The PDK used here is ASAP7 with modified .lib files: the timing, capacitance and power values were changed, while the .lef, .gds and wire RC files are unchanged. All results below are for the modified .lib, and differ from what the original PDK gives.

### config.mk
export PLATFORM = asap7
export DESIGN_NAME = fetch_stage
export DESIGN_NICKNAME = d
export VERILOG_FILES = /design/src/rtl/fetch_stage.sv
export SDC_FILE = /design/constraint.sdc
export NUM_CORES = 1
export LEC_CHECK = 0
export BC_NLDM_LIB_FILES = /design/modified/asap7sc7p5t_AO_RVT_FF_nldm_211120.lib /design/modified/asap7sc7p5t_INVBUF_RVT_FF_nldm_220122.lib /design/modified/asap7sc7p5t_OA_RVT_FF_nldm_211120.lib /design/modified/asap7sc7p5t_SIMPLE_RVT_FF_nldm_211120.lib /design/modified/asap7sc7p5t_SEQ_RVT_FF_nldm_220123.lib
export BUFFER_PORTS_ARGS = -buffer_cell BUFx3_ASAP7_75t_R
export CAP_MARGIN = 20
export CORE_MARGIN = 2
export CORE_UTILIZATION = 24
export CORNER = BC
export DETAILED_ROUTE_END_ITERATION = 8
export GPL_ROUTABILITY_DRIVEN = 0
export HOLD_SLACK_MARGIN = 6.0
export PLACE_DENSITY = 0.45
export SLEW_MARGIN = 40
export SYNTH_ARGS = -nofsm -noshare
export SYNTH_HDL_FRONTEND = slang
export SYNTH_SLANG_ARGS = --single-unit
### constraint.sdc
# times in ps, capacitances in fF
create_clock -name clk_i -period 176 [get_ports clk_i]
set_input_delay 0 -clock clk_i [delete_from_list [all_inputs] [get_ports clk_i]]
set_output_delay 0 -clock clk_i [all_outputs]
set_load 2 [all_outputs]
### src/rtl/fetch_stage.sv
// Instruction fetch stage: owns the fetch PC, drives the imem req/gnt/rvalid
// handshake and holds one fetched instruction for decode.
//
// state  | meaning
// S_IDLE | no request; wait for a free buffer or a redirect
// S_REQ  | request asserted at req_addr_q, waiting for gnt
// S_WAIT | request granted, waiting for rvalid
module fetch_stage #(
    parameter logic [31:0] RESET_PC = 32'h0000_0000
) (
    input  logic        clk_i,
    input  logic        rst_ni,
    input  logic        branch_target_valid_i,
    input  logic [31:0] branch_target_i,
    input  logic        stall_i,
    output logic        imem_req_o,
    output logic [31:0] imem_addr_o,
    input  logic        imem_gnt_i,
    input  logic        imem_rvalid_i,
    input  logic [31:0] imem_rdata_i,
    output logic        instr_valid_o,
    output logic [31:0] instr_o,
    output logic [31:0] pc_o
);

    typedef enum logic [1:0] {S_IDLE, S_REQ, S_WAIT} state_e;

    state_e      state_q, state_d;
    logic [31:0] fetch_pc_q, fetch_pc_d;
    logic [31:0] req_addr_q, req_addr_d;
    logic        drop_q, drop_d;
    logic        valid_q, valid_d;
    logic [31:0] instr_q, instr_d;
    logic [31:0] pc_q, pc_d;

    logic        redirect;
    logic [31:0] target;
    logic        buf_free;
    logic        consume;

    assign redirect = branch_target_valid_i;
    assign target   = branch_target_i & 32'hFFFF_FFFC;
    assign buf_free = !valid_q || !stall_i;
    assign consume  = valid_q && !stall_i;

    always_ff @(posedge clk_i or negedge rst_ni) begin
        if (!rst_ni) begin
            state_q    <= S_IDLE;
            fetch_pc_q <= RESET_PC;
            req_addr_q <= RESET_PC;
            drop_q     <= 1'b0;
            valid_q    <= 1'b0;
            instr_q    <= 32'h0;
            pc_q       <= 32'h0;
        end else begin
            state_q    <= state_d;
            fetch_pc_q <= fetch_pc_d;
            req_addr_q <= req_addr_d;
            drop_q     <= drop_d;
            valid_q    <= valid_d;
            instr_q    <= instr_d;
            pc_q       <= pc_d;
        end
    end

    always_comb begin
        state_d    = state_q;
        fetch_pc_d = fetch_pc_q;
        req_addr_d = req_addr_q;
        drop_d     = drop_q;
        valid_d    = valid_q && !consume;
        instr_d    = instr_q;
        pc_d       = pc_q;

        if (redirect) begin
            fetch_pc_d = target;
            valid_d    = 1'b0;
        end

        case (state_q)
            S_IDLE: begin
                if (redirect) begin
                    req_addr_d = target;
                    state_d    = S_REQ;
                end else if (buf_free) begin
                    req_addr_d = fetch_pc_q;
                    state_d    = S_REQ;
                end
            end
            S_REQ: begin
                if (redirect) drop_d = 1'b1;
                if (imem_gnt_i) begin
                    // An earlier redirect already parked its target in fetch_pc_q.
                    if (!redirect && !drop_q) fetch_pc_d = req_addr_q + 32'd4;
                    state_d = S_WAIT;
                end
            end
            S_WAIT: begin
                if (imem_rvalid_i) begin
                    if (drop_q || redirect) begin
                        drop_d     = 1'b0;
                        req_addr_d = redirect ? target : fetch_pc_q;
                        state_d    = S_REQ;
                    end else begin
                        instr_d = imem_rdata_i;
                        pc_d    = req_addr_q;
                        valid_d = 1'b1;
                        state_d = S_IDLE;
                    end
                end else if (redirect) begin
                    drop_d = 1'b1;
                end
            end
            default: state_d = S_IDLE;
        endcase
    end

    assign imem_req_o    = (state_q == S_REQ);
    assign imem_addr_o   = req_addr_q;
    assign instr_valid_o = valid_q;
    assign instr_o       = instr_q;
    assign pc_o          = pc_q;

endmodule

### asap7_excerpts/config.mk
# From asap7/config.mk (excerpt)
# The design's config.mk overrides what is set with ?=.
export DONT_USE_CELLS          = *x1p*_ASAP7* *xp*_ASAP7*
export DONT_USE_CELLS          += SDF* ICG*
export IO_PLACER_H             ?= M4
export IO_PLACER_V             ?= M5
export PLACE_DENSITY ?= 0.60
export MIN_ROUTING_LAYER       ?= M2
export MIN_CLK_ROUTING_LAYER   ?= M4
export MAX_ROUTING_LAYER       ?= M7
### asap7_excerpts/tech.lef
# From asap7/lef/asap7_tech_1x_201209.lef (excerpt)
LAYER M1
  TYPE ROUTING ;
  DIRECTION VERTICAL ;
  PITCH 0.036 ;
  WIDTH 0.018 ;
END M1
LAYER M2
  TYPE ROUTING ;
  DIRECTION HORIZONTAL ;
  WIDTH 0.018 ;
  PITCH 0.045 0.036 ;
END M2
LAYER M3
  TYPE ROUTING ;
  DIRECTION VERTICAL ;
  PITCH 0.036 ;
  WIDTH 0.018 ;
END M3
LAYER M4
  TYPE ROUTING ;
  DIRECTION HORIZONTAL ;
  PITCH 0.048 ;
  WIDTH 0.024 ;
END M4
LAYER M5
  TYPE ROUTING ;
  DIRECTION VERTICAL ;
  PITCH 0.048 ;
  WIDTH 0.024 ;
END M5
LAYER M6
  TYPE ROUTING ;
  DIRECTION HORIZONTAL ;
  PITCH 0.064 ;
  WIDTH 0.032 ;
END M6
LAYER M7
  TYPE ROUTING ;
  DIRECTION VERTICAL ;
  PITCH 0.064 ;
  WIDTH 0.032 ;
  TYPE ROUTING ;
  DIRECTION VERTICAL ;
END M7
# From asap7/lef/asap7sc7p5t_28_R_1x_220121a.lef (excerpt)
SITE asap7sc7p5t
  CLASS CORE ;
  SIZE 0.054 BY 0.270 ;
END asap7sc7p5t
### asap7_excerpts/setRC.tcl
# From asap7/setRC.tcl (excerpt)
# kohm/um and fF/um, for estimates until the routed wires are extracted.
set_layer_rc -layer M2 -resistance 4.62311E-02 -capacitance 1.84542E-01
set_layer_rc -layer M3 -resistance 3.63251E-02 -capacitance 1.53955E-01
set_layer_rc -layer M4 -resistance 2.03083E-02 -capacitance 1.89434E-01
set_layer_rc -layer M5 -resistance 1.93005E-02 -capacitance 1.71593E-01
set_layer_rc -layer M6 -resistance 1.18619E-02 -capacitance 1.76146E-01
set_layer_rc -layer M7 -resistance 1.25311E-02 -capacitance 1.47030E-01
set_wire_rc -signal -resistance 3.23151E-02 -capacitance 1.73323E-01
set_wire_rc -clock -resistance 5.13971E-02 -capacitance 1.44549E-01
### asap7_excerpts/modified/cells.lib
/* Modified .lib (not the original ASAP7 values) */
/* An excerpt, not the whole library; the values are the modified ones that the flow read. Cells:
   for some kinds of gate, the type with the most total area after synthesis of the first run. Some
   cells of the worst setup path after synthesis of the first run are included. Delay tables are
   given for some arcs of that path, cut to the rows and columns near its slews and loads. Further
   tables are examples, with their first few index points only. All files have the units and
   conditions of the first. Other cells, attributes and tables are omitted. */
/* /design/modified/asap7sc7p5t_AO_RVT_FF_nldm_211120.lib (modified) */
library (asap7sc7p5t_AO_RVT_FF_nldm_211120) {
  delay_model : table_lookup;
  capacitive_load_unit (1,ff);
  leakage_power_unit : "1pW";
  time_unit : "1ps";
  voltage_unit : "1V";
  nom_voltage : 0.77;
  lu_table_template (delay_template_7x7_x1) {
    variable_1 : input_net_transition;
    variable_2 : total_output_net_capacitance;
  }
  power_lut_template (power_template_7x7_x1) {
    variable_1 : input_transition_time;
    variable_2 : total_output_net_capacitance;
  }
  cell (AO21x1_ASAP7_75t_R) {
    area : 0.08748;
    leakage_power () {
      value : 81.1949;
    }
    pin (Y) {
      direction : output;
      function : "(A1 * A2) + (B)";
      internal_power () {
        related_pin : "B";
        when : "(!A1 * !A2)";
        rise_power (power_template_7x7_x1) {
          index_1 ("5, 10, 20");
          index_2 ("0.72, 1.44");
          values ( \
            "0.169406, 0.177375", \
            "0.161272, 0.167829", \
            "0.156509, 0.162453" \
          );
        }
      }
    }
    pin (A1) {
      direction : input;
      capacitance : 0.688209;
    }
    pin (A2) {
      direction : input;
      capacitance : 0.703932;
    }
    pin (B) {
      direction : input;
      capacitance : 0.704254;
    }
  }
  cell (AO21x2_ASAP7_75t_R) {
    area : 0.10206;
    pin (Y) {
      direction : output;
      function : "(A1 * A2) + (B)";
      timing () {
        related_pin : "A2";
        timing_sense : positive_unate;
        timing_type : combinational;
        cell_rise (delay_template_7x7_x1) {
          index_1 ("5, 10");
          index_2 ("1.44, 2.88");
          values ( \
            "9.04212, 10.5623", \
            "9.94542, 11.4416" \
          );
        }
      }
    }
    pin (A1) {
      direction : input;
      capacitance : 0.687795;
    }
    pin (A2) {
      direction : input;
      capacitance : 0.705469;
    }
    pin (B) {
      direction : input;
      capacitance : 0.70575;
    }
  }
}
/* /design/modified/asap7sc7p5t_INVBUF_RVT_FF_nldm_220122.lib (modified) */
library (asap7sc7p5t_INVBUF_RVT_FF_nldm_211120) {
  lu_table_template (delay_template_7x7_x1) {
    variable_1 : input_net_transition;
    variable_2 : total_output_net_capacitance;
  }
  cell (BUFx2_ASAP7_75t_R) {
    area : 0.0729;
    leakage_power () {
      value : 80.8901;
    }
    pin (Y) {
      direction : output;
      function : "A";
    }
    pin (A) {
      direction : input;
      capacitance : 0.663598;
    }
  }
  cell (BUFx6f_ASAP7_75t_R) {
    area : 0.1458;
    pin (Y) {
      direction : output;
      function : "A";
      timing () {
        related_pin : "A";
        timing_sense : positive_unate;
        timing_type : combinational;
        cell_fall (delay_template_7x7_x1) {
          index_1 ("5, 10, 20, 40");
          index_2 ("5.76, 11.52, 23.04");
          values ( \
            "11.0332, 13.308, 17.3433", \
            "12.4368, 14.7284, 18.7556", \
            "15.0103, 17.2599, 21.2849", \
            "18.7497, 21.1036, 25.2154" \
          );
        }
      }
    }
    pin (A) {
      direction : input;
      capacitance : 1.53313;
    }
  }
  cell (INVx1_ASAP7_75t_R) {
    area : 0.04374;
    leakage_power () {
      value : 39.7918;
    }
    pin (Y) {
      direction : output;
      function : "!A";
      timing () {
        related_pin : "A";
        timing_sense : negative_unate;
        timing_type : combinational;
        cell_rise (delay_template_7x7_x1) {
          index_1 ("5, 10, 20");
          index_2 ("0.72, 1.44, 2.88");
          values ( \
            "3.39772, 4.68966, 7.21948", \
            "4.36463, 5.78979, 8.30821", \
            "5.73298, 7.62604, 10.609" \
          );
        }
      }
    }
    pin (A) {
      direction : input;
      capacitance : 0.670042;
    }
  }
}
/* /design/modified/asap7sc7p5t_OA_RVT_FF_nldm_211120.lib (modified) */
library (asap7sc7p5t_OA_RVT_FF_nldm_211120) {
  lu_table_template (delay_template_7x7_x1) {
    variable_1 : input_net_transition;
    variable_2 : total_output_net_capacitance;
  }
  power_lut_template (power_template_7x7_x1) {
    variable_1 : input_transition_time;
    variable_2 : total_output_net_capacitance;
  }
  cell (OA21x2_ASAP7_75t_R) {
    area : 0.10206;
    leakage_power () {
      value : 82.8751;
    }
    pin (Y) {
      direction : output;
      function : "(A1 * B) + (A2 * B)";
      timing () {
        related_pin : "A1";
        timing_sense : positive_unate;
        timing_type : combinational;
        cell_rise (delay_template_7x7_x1) {
          index_1 ("5, 10, 20");
          index_2 ("1.44, 2.88");
          values ( \
            "10.5727, 12.2833", \
            "11.5606, 13.2716", \
            "13.4547, 15.1481" \
          );
        }
      }
      internal_power () {
        related_pin : "B";
        when : "(!A1 * A2)";
        rise_power (power_template_7x7_x1) {
          index_1 ("5, 10");
          index_2 ("1.44, 2.88");
          values ( \
            "0.283008, 0.296105", \
            "0.275318, 0.287546" \
          );
        }
      }
    }
    pin (A1) {
      direction : input;
      capacitance : 0.581256;
    }
    pin (A2) {
      direction : input;
      capacitance : 0.609581;
    }
    pin (B) {
      direction : input;
      capacitance : 0.598142;
    }
  }
}
/* /design/modified/asap7sc7p5t_SIMPLE_RVT_FF_nldm_211120.lib (modified) */
library (asap7sc7p5t_SIMPLE_RVT_FF_nldm_250407) {
  lu_table_template (delay_template_7x7) {
    variable_1 : input_net_transition;
    variable_2 : total_output_net_capacitance;
  }
  cell (AND2x2_ASAP7_75t_R) {
    area : 0.08748;
    cell_leakage_power : 89.5617;
    leakage_power () {
      value : 89.5617;
    }
    pin (Y) {
      direction : output;
      function : "(A * B)";
      timing () {
        related_pin : "A";
        timing_sense : positive_unate;
        timing_type : combinational;
        cell_rise (delay_template_7x7) {
          index_1 ("5, 10, 20");
          index_2 ("1.44, 2.88, 5.76");
          values ( \
            "11.1414, 13.0492, 16.3401", \
            "11.8851, 13.791, 17.0776", \
            "13.2123, 15.1283, 18.4246" \
          );
        }
      }
    }
    pin (A) {
      direction : input;
      capacitance : 0.644701;
    }
    pin (B) {
      direction : input;
      capacitance : 0.657793;
    }
  }
  cell (NAND2x1_ASAP7_75t_R) {
    area : 0.08748;
    cell_leakage_power : 44.5439;
    leakage_power () {
      value : 44.5439;
    }
    pin (Y) {
      direction : output;
      function : "(!A) + (!B)";
      timing () {
        related_pin : "A";
        timing_sense : negative_unate;
        timing_type : combinational;
        cell_rise (delay_template_7x7) {
          index_1 ("5, 10, 20");
          index_2 ("0.72, 1.44");
          values ( \
            "5.66111, 7.12276", \
            "6.85761, 8.32799", \
            "8.97484, 10.7244" \
          );
        }
      }
    }
    pin (A) {
      direction : input;
      capacitance : 0.992662;
    }
    pin (B) {
      direction : input;
      capacitance : 0.994106;
    }
  }
  cell (NOR2x1_ASAP7_75t_R) {
    area : 0.08748;
    cell_leakage_power : 29.8174;
    leakage_power () {
      value : 29.8174;
    }
    pin (Y) {
      direction : output;
      function : "(!A * !B)";
      timing () {
        related_pin : "A";
        timing_sense : negative_unate;
        timing_type : combinational;
        cell_rise (delay_template_7x7) {
          index_1 ("5, 10");
          index_2 ("0.72, 1.44, 2.88");
          values ( \
            "5.49154, 7.02048, 10.0109", \
            "6.47794, 8.05568, 11.061" \
          );
        }
      }
    }
    pin (A) {
      direction : input;
      capacitance : 1.11123;
    }
    pin (B) {
      direction : input;
      capacitance : 1.12627;
    }
  }
  cell (OR3x1_ASAP7_75t_R) {
    area : 0.08748;
    pin (Y) {
      direction : output;
      function : "(A) + (B) + (C)";
      timing () {
        related_pin : "B";
        timing_sense : positive_unate;
        timing_type : combinational;
        cell_fall (delay_template_7x7) {
          index_1 ("5, 10");
          index_2 ("1.44, 2.88, 5.76");
          values ( \
            "15.0292, 17.9674, 23.0635", \
            "15.7545, 18.6891, 23.7926" \
          );
        }
      }
    }
    pin (A) {
      direction : input;
      capacitance : 0.666769;
    }
    pin (B) {
      direction : input;
      capacitance : 0.625451;
    }
    pin (C) {
      direction : input;
      capacitance : 0.659193;
    }
  }
  cell (OR4x1_ASAP7_75t_R) {
    area : 0.10206;
    cell_leakage_power : 73.7533;
    leakage_power () {
      value : 73.7533;
    }
    pin (Y) {
      direction : output;
      function : "(A) + (B) + (C) + (D)";
      timing () {
        related_pin : "C";
        timing_sense : positive_unate;
        timing_type : combinational;
        cell_fall (delay_template_7x7) {
          index_1 ("10, 20, 40");
          index_2 ("1.44, 2.88");
          values ( \
            "19.8537, 23.1034", \
            "21.0705, 24.3204", \
            "23.1981, 26.4887" \
          );
        }
      }
    }
    pin (A) {
      direction : input;
      capacitance : 0.670069;
    }
    pin (B) {
      direction : input;
      capacitance : 0.625918;
    }
    pin (C) {
      direction : input;
      capacitance : 0.624581;
    }
    pin (D) {
      direction : input;
      capacitance : 0.643052;
    }
  }
  cell (OR5x1_ASAP7_75t_R) {
    area : 0.11664;
    pin (Y) {
      direction : output;
      function : "(A) + (B) + (C) + (D) + (E)";
      timing () {
        related_pin : "D";
        timing_sense : positive_unate;
        timing_type : combinational;
        cell_fall (delay_template_7x7) {
          index_1 ("5, 10");
          index_2 ("1.44, 2.88, 5.76");
          values ( \
            "23.5912, 27.1496, 33.0105", \
            "24.2365, 27.7857, 33.6532" \
          );
        }
      }
    }
    pin (A) {
      direction : input;
      capacitance : 0.578687;
    }
    pin (B) {
      direction : input;
      capacitance : 0.532928;
    }
    pin (C) {
      direction : input;
      capacitance : 0.530883;
    }
    pin (D) {
      direction : input;
      capacitance : 0.531298;
    }
    pin (E) {
      direction : input;
      capacitance : 0.572882;
    }
  }
  cell (TIEHIx1_ASAP7_75t_R) {
    area : 0.04374;
    cell_leakage_power : 0.475665;
    leakage_power () {
      value : 0.475665;
    }
    pin (H) {
      direction : output;
      function : "1";
    }
  }
  cell (XNOR2x2_ASAP7_75t_R) {
    area : 0.16038;
    cell_leakage_power : 92.619;
    leakage_power () {
      value : 92.619;
    }
    pin (Y) {
      direction : output;
      function : "(A * B) + (!A * !B)";
      timing () {
        related_pin : "B";
        timing_sense : non_unate;
        timing_type : combinational;
        cell_rise (delay_template_7x7) {
          index_1 ("10, 20, 40");
          index_2 ("1.44, 2.88");
          values ( \
            "11.309, 12.4873", \
            "12.6788, 13.8564", \
            "14.5517, 15.7305" \
          );
        }
      }
    }
    pin (A) {
      direction : input;
      capacitance : 1.10388;
    }
    pin (B) {
      direction : input;
      capacitance : 1.03463;
    }
  }
}
/* /design/modified/asap7sc7p5t_SEQ_RVT_FF_nldm_220123.lib (modified) */
library (asap7sc7p5t_SEQ_RVT_FF_nldm_220123) {
  lu_table_template (delay_template_7x7) {
    variable_1 : input_net_transition;
    variable_2 : total_output_net_capacitance;
  }
  power_lut_template (passive_power_template_7x1) {
    variable_1 : input_transition_time;
  }
  cell (DFFASRHQNx1_ASAP7_75t_R) {
    area : 0.37908;
    leakage_power () {
      value : 118.216;
    }
    pin (QN) {
      direction : output;
      function : "IQN";
      timing () {
        related_pin : "CLK";
        timing_sense : non_unate;
        timing_type : rising_edge;
        cell_fall (delay_template_7x7) {
          index_1 ("5, 10");
          index_2 ("2.88, 5.76, 11.52");
          values ( \
            "39.2755, 47.3675, 60.4176", \
            "40.5674, 48.6569, 61.7065" \
          );
        }
      }
    }
    pin (CLK) {
      direction : input;
      capacitance : 0.689318;
      internal_power () {
        when : "(!D * !RESETN * !SETN * !QN)";
        rise_power (passive_power_template_7x1) {
          index_1 ("5, 10, 20");
          values ( \
            "0.32781, 0.323067, 0.318473" \
          );
        }
      }
    }
    pin (D) {
      direction : input;
      capacitance : 0.854098;
    }
    pin (RESETN) {
      direction : input;
      capacitance : 1.09999;
    }
    pin (SETN) {
      direction : input;
      capacitance : 1.59531;
    }
    ff (IQN,IQNN) {
      clear : "!SETN";
      clocked_on : "CLK";
      next_state : "!D";
      preset : "!RESETN";
    }
  }
}
# results with the modified .lib
-- Cells and area after synthesis of the first run, for the excerpt's cell types
- cells by type (library cell ; count ; area of all instances (µm²)):
    DFFASRHQNx1 ; 132 ; 50.039
    AO21x1 ; 87 ; 7.611
    OA21x2 ; 65 ; 6.634
    AND2x2 ; 71 ; 6.211
    NAND2x1 ; 64 ; 5.599
    INVx1 ; 105 ; 4.593
    BUFx2 ; 35 ; 2.552
    XNOR2x2 ; 9 ; 1.443
    OR4x1 ; 11 ; 1.123
    OR3x1 ; 12 ; 1.050
    NOR2x1 ; 9 ; 0.787
    OR5x1 ; 6 ; 0.700
    BUFx6f ; 2 ; 0.292
    AO21x2 ; 1 ; 0.102
    TIEHIx1 ; 1 ; 0.044
    types not in the excerpt (14) ; 55 ; 6.401
    total ; 665 ; 95.178

-- Slew, load and delay along the worst setup path after synthesis of the first run
No wires, ideal clock.
- path kind: reg-to-reg
- clock arrival at the launching flip-flop: 0.0 ps
- arc by arc (library cell ; arc ; edge in and out ; input transition (ps) ; load (fF) ; cell delay (ps)):
    DFFASRHQNx1 ; CLK->QN ; rise->fall ; 0.0 ; 3.99 ; 41.1
    OR4x1 ; C->Y ; fall->fall ; 26.9 ; 1.53 ; 22.0
    BUFx6f ; A->Y ; fall->fall ; 9.9 ; 6.47 ; 12.7
    OR3x1 ; B->Y ; fall->fall ; 7.4 ; 2.73 ; 18.0
    BUFx6f ; A->Y ; fall->fall ; 12.6 ; 7.40 ; 13.7
    OR5x1 ; D->Y ; fall->fall ; 8.1 ; 2.61 ; 26.9
    XNOR2x2 ; B->Y ; fall->rise ; 14.8 ; 0.71 ; 11.4
    AO21x2 ; A2->Y ; rise->rise ; 3.6 ; 0.85 ; 8.2
- arrival time: 153.9 ps
- data required time: 163.9 ps
- slack: 9.9 ps

# results with the modified .lib
==> reports/summary.txt, run 1 <==
outcome: complete, no violations
top cell type's share of synthesized area: 0.526
Initial Utilization: 0.244
Final setup viols: 0
Placed Area: 121 um2
Adder-Cell Fraction of Synth Area: 0
DRT iter0 DRCs: 117
Syn-to-layout area delta: 62.7%
Hold WS: 7.68 ps
final worst slack: 6.55 ps
post-synthesis xor/xnor area fraction: 0.0152
CP required: 227 ps
cts repair resizes: 0
clk sinks: 132
nets@finish: 1,446
YS warnings: 1
gr ovfl total: 0
Crit Path Category: flop to flop
worst skew pair latency: 56 ps
I/O pin total: 168
Synth async-reset ratio: 1.00
Clock transition at path regs: 11 ps
leakage: 71.1 nW
Die Y: 23.9 um
Inserted Clock Buffers: 17
critical-path cell list: OR3x1 -> OR3x1 -> OR3x1 -> OR4x1 -> AO221x1 -> BUFx2
vias in the first global route: 7,475
clock skew: 3.66 ps
detailed-route vias per instance: 5.71
maximum vdd drop: 0.0102 V
Final Cycle Share: 0.963
Mapped Area: 95.2 um2
sequential share of the synthesized area: 0.526
Post-DRT Antenna Nets: 0
simple-gate share of the synthesized area: 0.187
Mapped Cells: 665
Layout fillers: 2,017
Hold WC Path Type: primary input to flop
Core Region: 391 um2
CP startpoint kind: flop
Max Clock Freq: 5900 MHz
power density cells: 44,600 nW/um2
largest net degree at the start of global routing: 36
Root Buffer: BUFx4
diodes inserted: 0
most common cell after layout, fill and taps aside: BUFx2
Largest delay share family, worst path: simple AND/OR/NAND/NOR gates
CP most frequent cell: OR3x1
Synth Flop Type: DFFASRHQNx1
PortBufs: 165
RSZ-0062 raised after global routing: false
Final Util: 0.396
Slew Viols, Final: 0
TritonCTS clock tree: built
WL/cell: 1.92 um
setup TNS: 0 ps
Critical Path Stages: 6
DR pass1 iterations: 4
first-pass GRT wire length: 4210 um
Register Area: 50.0 um2
max cap viols: 0
Critical Path Sink Type: flop
largest family of logic cells by synthesized area: compound AO/OA/AOI/OAI gates
Pwr Total: 6.91 mW
Tot GR Track Use: 0.0595
die area: 572 um2
HPWL Detailed: 1990 um
post-layout min period: 169 ps
synthesized flop and latch total: 132
Max Root-Sink Buffers: 2
total vias in the final route: 8,764
Hold Fails Final Rpt: 0
Post-Place Setup Slack: 19.9 ps
Unique masters post-synth: 29
Die W: 23.9 um
most frequent cells in the layout: BUFx2 (386), BUFx3 (203), DFFASRHQNx1 (132), TIEHIx1 (132), INVx1 (105)
Hold Path Stages: 7
H-Tree Depth: 4
placed insts: 1,115
Synth area leader: DFFASRHQNx1
Slew @ Worst Pin: 112 ps
R2R depth: 6
critical path peak fanout: 10
post-synthesis compound-gate area fraction: 0.193
Slowest cell on crit path: DFFASRHQNx1
fraction of layout cells with a size suffix above 1: 0.572
final wirelength: 2940 um
CP peak stage delay: 47 ps
final cell count without fillers: 1,535
top post-synthesis cells by area: DFFASRHQNx1 (53%), AO21x1 (8.0%), OA21x2 (7.0%), AND2x2 (6.5%), NAND2x1 (5.9%)
Slew Limit Headroom: 0.651
WP buf/inv: 1
area of the multi-input gates: 37.8 um2
# rows: 73
Mean Syn Cell Area: 0.143 um2
WP data arrival: 220 ps
DRC: 0
final instance area: 155 um2
## logic make-up after synthesis
logic type	after synthesis
AO/OA/AOI/OAI	183
XOR/XNOR	9
buffers and inverters	142
flip-flops	132
other	1
AND/OR/NAND/NOR	198
## synth_stat cells (all sizes together), types with 2 or more instances
master	number
AO22	5
AND4	2
NOR2	9
AOI211	3
DFFASRHQN	132
OR5	6
XNOR2	9
AND5	2
BUF	37
OR2	10
AND3	10
INV	105
OA21	65
AO31	2
OA211	3
OR4	11
AND2	71
OAI21	14
AO21	88
NAND2	64
OR3	12
## where the power goes
part           switching [mW]  internal, mW  total (mW)
logic                    1.56          2.16        3.72
registers               0.223          1.65        1.87
clock network           0.626         0.691        1.32
total                    2.41          4.50        6.91
## tightest hold or removal path, delay by kind of cell
kind | cells | cell delay, ps
compound gates | 1 | 3
buf+inv | 5 | 57
simple gates | 1 | 10
## worst paths after layout
path                                             from             end  slack [ps]
worst max-delay path                  imem_addr_o[12]  fetch_pc_q[31]           7
worst min-delay path            branch_target_valid_i  imem_addr_o[1]           8
worst max register to register        imem_addr_o[12]  fetch_pc_q[31]           7
worst min register to register          fetch_pc_q[1]  imem_addr_o[1]          36
max in group asynchronous                      rst_ni        pc_o[24]         101
min in group asynchronous                      rst_ni  fetch_pc_q[15]           9
## flip-flops by register name, summed over array words and instances, names as in the netlist
signal         count
fetch_pc_q        32
instr_o           32
drop_q             1
instr_valid_o      1
pc_o              32
state_q            2
imem_addr_o       32
## what timing repair did
action                     in CTS  in global routing
setup buffers                   0                  2
setup endpoints to repair       0                  8
hold endpoints to repair      264                104
hold buffers                  232                154
## metal layers
layer  global-route usage  wire, um  up-vias
M7                      0         0        -
M6                      0         0        0
M5                 0.0197       105        0
M4                 0.0277       270       86
M3                  0.109      1310      397
M2                  0.137      1250     4856
M1                      -         -     3425
## final cells by class
cell class	count	share of cell area
clock buffers	17	0.0218
clock inverters	15	0.0112
inverters	105	0.0297
multi-input cells	390	0.244
flip-flops and latches	132	0.323
well taps	146	0.0275
tie cells	132	0.0373
repair buffers	598	0.305
(Power assumes the default switching activity.)
==> run 2: changes to the inputs <==
CORE_ASPECT_RATIO = 0.6   (was unset)
# results with the modified .lib
==> run 2 against run 1 <==
  * Power rose by 5.7%
  * Final cell count down 1.8%
  * Combinational power shrank 1%
  * Sequential power hardly changed
  * Clock skew grew 1.6 ps
  * Register-to-register slack hardly changed
  * Core utilization is 0.28 points higher
  * Global-route usage is essentially flat
  * Flip-flop and latch count stayed put
  * Hold slack worse by 0.54 ps
  * Via count fell by 0.71%
  * Critical path type unchanged
==> reports/summary.txt, run 2 (same netlist as run 1, synthesis figures left out) <==
Final Cycle Share: 0.961 (was 0.963)
# rows: 56 (was 73)
Crit Path Category: flop to flop (unchanged)
Tot GR Track Use: 0.0598 (was 0.0595)
most common cell after layout, fill and taps aside: BUFx2 (unchanged)
Layout fillers: 2,119 (was 2,017)
Clock transition at path regs: 10 ps (was 11 ps)
final cell count without fillers: 1,508 (was 1,535)
setup TNS: 0 ps (unchanged)
CP required: 224 ps (was 227 ps)
fraction of layout cells with a size suffix above 1: 0.562 (was 0.572)
Final setup viols: 0 (unchanged)
final wirelength: 2940 um (about the same)
detailed-route vias per instance: 5.77 (was 5.71)
Die W: 29.7 um (was 23.9 um)
clk sinks: 132 (unchanged)
Core Region: 388 um2 (was 391 um2)
Root Buffer: BUFx8 (was BUFx4)
Critical Path Sink Type: flop (unchanged)
RSZ-0062 raised after global routing: false (unchanged)
placed insts: 1,110 (was 1,115)
I/O pin total: 168 (unchanged)
nets@finish: 1,424 (was 1,446)
H-Tree Depth: 4 (unchanged)
power density cells: 47,200 nW/um2 (was 44,600 nW/um2)
critical path peak fanout: 8 (was 10)
WL/cell: 1.95 um (was 1.92 um)
leakage: 72.3 nW (was 71.1 nW)
Inserted Clock Buffers: 17 (unchanged)
Max Clock Freq: 5920 MHz (was 5900 MHz)
Hold WC Path Type: primary input to flop (unchanged)
Syn-to-layout area delta: 62.7% (unchanged)
largest net degree at the start of global routing: 42 (was 36)
first-pass GRT wire length: 4330 um (was 4210 um)
critical-path cell list: OR3x1 -> OR3x1 -> OR5x1 -> OA211x2 -> AO21x1 -> BUFx2 (was OR3x1 -> OR3x1 -> OR3x1 -> OR4x1 -> AO221x1 -> BUFx2)
total vias in the final route: 8,702 (was 8,764)
area of the multi-input gates: 38.0 um2 (was 37.8 um2)
Slowest cell on crit path: DFFASRHQNx1 (unchanged)
final instance area: 155 um2 (unchanged)
CP startpoint kind: flop (unchanged)
Final Util: 0.399 (was 0.396)
Hold WS: 7.14 ps (was 7.68 ps)
die area: 577 um2 (was 572 um2)
Slew Limit Headroom: 0.781 (was 0.651)
Die Y: 19.4 um (was 23.9 um)
Post-DRT Antenna Nets: 0 (unchanged)
Initial Utilization: 0.245 (was 0.244)
Slew @ Worst Pin: 70.1 ps (was 112 ps)
PortBufs: 165 (unchanged)
Hold Fails Final Rpt: 0 (unchanged)
TritonCTS clock tree: built (unchanged)
Max Root-Sink Buffers: 2 (unchanged)
vias in the first global route: 7,674 (was 7,475)
worst skew pair latency: 53 ps (was 56 ps)
most frequent cells in the layout: BUFx2 (364), BUFx3 (203), DFFASRHQNx1 (132), TIEHIx1 (132), INVx1 (109) (was BUFx2 (386), BUFx3 (203), DFFASRHQNx1 (132), TIEHIx1 (132), INVx1 (105))
diodes inserted: 0 (unchanged)
CP peak stage delay: 47 ps (about the same)
Slew Viols, Final: 0 (unchanged)
HPWL Detailed: 2000 um (was 1990 um)
Register Area: 50.0 um2 (unchanged)
gr ovfl total: 0 (unchanged)
DR pass1 iterations: 3 (was 4)
DRT iter0 DRCs: 116 (was 117)
outcome: complete, no violations (unchanged)
clock skew: 5.26 ps (was 3.66 ps)
max cap viols: 0 (unchanged)
WP data arrival: 217 ps (was 220 ps)
maximum vdd drop: 0.0130 V (was 0.0102 V)
CP most frequent cell: OR3x1 (unchanged)
Placed Area: 121 um2 (about the same)
post-layout min period: 169 ps (about the same)
DRC: 0 (unchanged)
## run 2: cell count changes in the layout (fill, tap and decap cells not counted), sizes merged
cell     previous run  this run
INV               118       119
CKINVDC             2         1
BUF               615       593
## run 2: worst max-delay path, delay by kind of cell (launching register included)
kind	cells	cell delay, ps
AOI/OAI and AO/OA	2	28
DFF	1	47
buffers and inverters	1	10
and+or+nand+nor	3	75
## run 2: area by class of cell
| cell class | instances | area share |
|---|---|---|
| well taps | 141 | 0.0266 |
| inverters | 105 | 0.0298 |
| multi-input cells | 390 | 0.246 |
| clock inverters | 15 | 0.00838 |
| repair buffers | 576 | 0.295 |
| flip-flops and latches | 132 | 0.323 |
| clock buffers | 17 | 0.0343 |
| tie cells | 132 | 0.0373 |
## run 2: path summary, 6_finish.rpt
path	startpoint	end	slack (ps)	cells past startpoint
min in group asynchronous	rst_ni	pc_o[16]	11	7
worst min register to register	fetch_pc_q[0]	imem_addr_o[0]	34	2
worst max register to register	imem_addr_o[11]	fetch_pc_q[18]	7	6
worst min-delay path	branch_target_i[31]	fetch_pc_q[31]	7	7
worst max-delay path	imem_addr_o[11]	fetch_pc_q[18]	7	6
max in group asynchronous	rst_ni	fetch_pc_q[23]	111	8
## run 2: timing repair
| item | 4_1_cts | 5_1_grt |
|---|---|---|
| endpoints found under the setup margin | 0 | 7 |
| hold endpoints to repair | 264 | 91 |
| hold buffers | 229 | 135 |
| resized for setup | 0 | 5 |
| setup buffers | 0 | 2 |
## run 2: stage by stage
stage / setup slack, ps / power, mW
after floorplan: 9.92 / 3.84
after global placement: 22.1 / 5.08
after detailed placement: 20.6 / 5.08
after CTS: 5.58 / 7.19
after global routing: 1.67 / 7.57
final: 6.95 / 7.30
## run 2: routing by layer
layer	up-vias	routed length [um]	GRT usage
M3	377	1370	0.112
M6	0	0	0
M4	144	181	0.0230
M7	-	0	0
M1	3381	-	-
M5	2	168	0.0239
M2	4798	1220	0.135
## run 2: where the power goes
part | leakage, nW | internal [mW] | switching, mW
clock network | 5.87 | 1.07 | 0.680
logic | 57.1 | 2.13 | 1.55
registers | 9.28 | 1.65 | 0.223
==> run 3: changes to the inputs <==
BUFFER_PORTS_ARGS = -buffer_cell BUFx2_ASAP7_75t_R   (was -buffer_cell BUFx3_ASAP7_75t_R)
GPL_TIMING_DRIVEN = 1   (was unset)
# results with the modified .lib
==> run 3 against run 2 <==
  * Clock power increased by 2%
  * Clock skew increased by 0.20 ps
  * Via count decreased by 0.93%
  * Combinational power decreased by 6.8%
  * Count of clock-buffer cells in the layout unchanged
  * Sequential share of layout area increased by 0.49 points
  * Core utilization decreased by 0.59 points
==> reports/summary.txt, run 3 (same netlist as run 1, synthesis figures left out) <==
outcome: complete, no violations (unchanged)
post-layout min period: 171 ps (was 169 ps)
H-Tree Depth: 4 (unchanged)
CP startpoint kind: flop (unchanged)
worst skew pair latency: 53 ps (about the same)
Hold Fails Final Rpt: 0 (unchanged)
clk sinks: 132 (unchanged)
Slew Limit Headroom: 0.740 (was 0.781)
M4 wire len: 176 um (was 181 um)
gr ovfl total: 0 (unchanged)
max cap viols: 0 (unchanged)
WL/cell: 1.93 um (was 1.95 um)
M3 wire len: 1350 um (was 1370 um)
Slew @ Worst Pin: 83.1 ps (was 70.1 ps)
power density cells: 46,600 nW/um2 (was 47,200 nW/um2)
maximum vdd drop: 0.0113 V (was 0.0130 V)
Critical Path Sink Type: flop (unchanged)
total vias in the final route: 8,621 (was 8,702)
Inserted Clock Buffers: 17 (unchanged)
detailed-route vias per instance: 5.74 (was 5.77)
clock skew: 5.45 ps (was 5.26 ps)
wire length on M2: 1220 um (about the same)
WP data arrival: 219 ps (was 217 ps)
# rows: 56 (unchanged)
Max Root-Sink Buffers: 2 (unchanged)
Die Y: 19.4 um (unchanged)
fraction of layout cells with a size suffix above 1: 0.563 (was 0.562)
Crit Path Category: flop to flop (unchanged)
die area: 577 um2 (unchanged)
critical path peak fanout: 8 (unchanged)
DR pass1 iterations: 3 (unchanged)
Die W: 29.7 um (unchanged)
first-pass GRT wire length: 4260 um (was 4330 um)
Final setup viols: 0 (unchanged)
Root Buffer: BUFx8 (unchanged)
HPWL Detailed: 2010 um (was 2000 um)
Post-DRT Antenna Nets: 0 (unchanged)
Initial Utilization: 0.245 (unchanged)
Tot GR Track Use: 0.0589 (was 0.0598)
leakage: 68.9 nW (was 72.3 nW)
DRC: 0 (unchanged)
Final Util: 0.393 (was 0.399)
most common cell after layout, fill and taps aside: BUFx2 (unchanged)
RSZ-0062 raised after global routing: false (unchanged)
most frequent cells in the layout: BUFx2 (526), DFFASRHQNx1 (132), TIEHIx1 (132), INVx1 (105), AO21x1 (87) (was BUFx2 (364), BUFx3 (203), DFFASRHQNx1 (132), TIEHIx1 (132), INVx1 (109))
CP required: 224 ps (about the same)
Register Area: 50.0 um2 (unchanged)
Hold WC Path Type: primary input to flop (unchanged)
Max Clock Freq: 5850 MHz (was 5920 MHz)
Final Cycle Share: 0.972 (was 0.961)
area of the multi-input gates: 37.8 um2 (was 38.0 um2)
I/O pin total: 168 (unchanged)
Syn-to-layout area delta: 60.2% (was 62.7%)
setup TNS: 0 ps (unchanged)
DRT iter0 DRCs: 144 (was 116)
Slew Viols, Final: 0 (unchanged)
PortBufs: 165 (unchanged)
largest net degree at the start of global routing: 40 (was 42)
Core Region: 388 um2 (unchanged)
final wirelength: 2910 um (was 2940 um)
nets@finish: 1,419 (was 1,424)
diodes inserted: 0 (unchanged)
vias in the first global route: 7,570 (was 7,674)
Layout fillers: 2,102 (was 2,119)
Clock transition at path regs: 11 ps (was 10 ps)
TritonCTS clock tree: built (unchanged)
==> run 3: per-stage QoR <==
step / cells / setup WS (ps) / area [um2] / hold WS [ps] / total power, mW
after detailed placement: 1108 / 19.6 / 119 / 6.06 / 4.86
after global placement: 1108 / 21.0 / 119 / 5.91 / 4.86
after floorplan: 796 / 9.92 / 101 / -14.2 / 3.84
after CTS: 1370 / 6.10 / 143 / -36.2 / 7.02
after global routing: 1503 / 0.297 / 153 / 6.67 / 7.37
final: 1503 / 4.92 / 153 / 7.56 / 7.11
==> run 3: timing repair <==
item / in CTS / in global routing
hold buffers: 230 / 132
setup endpoints to repair: 0 / 5
gates resized for setup: 0 / 1
hold endpoints to repair: 263 / 98
setup buffers: 0 / 1
==> run 3: final timing paths <==
check,startpoint,to,slack [ps],depth (start not counted)
max reg2reg,imem_addr_o[4],fetch_pc_q[18],5,6
min reg2reg,fetch_pc_q[0],imem_addr_o[0],34,2
min in group asynchronous,rst_ni,fetch_pc_q[26],11,7
max in group asynchronous,rst_ni,pc_o[0],104,8
max,imem_addr_o[4],fetch_pc_q[18],5,6
min,branch_target_i[24],fetch_pc_q[24],8,7
==> run 3: metal layers <==
layer,global-route usage,part of all wire,up-vias
M1,-,-,3371
M2,0.132,0.42,4777
M3,0.111,0.46,337
M4,0.0234,0.061,136
M5,0.0233,0.057,0
M6,0,0,0
M7,0,0,-
==> run 3: critical path: stages (launching register included) <==
cell	delay [ps]
DFFASRHQNx1	43
OR4x1	23
OR3x1	26
OR5x1	31
OA211x2	19
AO21x1	9
BUFx2	10
==> run 3: layout make-up <==
cell class,instances,share of cell area
Sequential cell,132,0.328
Timing Repair Buffer,571,0.283
Multi-Input combinational cell,390,0.248
Tie cell,132,0.0379
Clock buffer,17,0.0348
Inverter,105,0.0302
Tap cell,141,0.0270
Clock inverter,15,0.0114
==> run 3: report_power, final <==
group / total [mW] / switching [mW] / internal (mW)
sequential: 1.88 / 0.232 / 1.65
clock: 1.79 / 0.712 / 1.08
combinational: 3.43 / 1.51 / 1.92
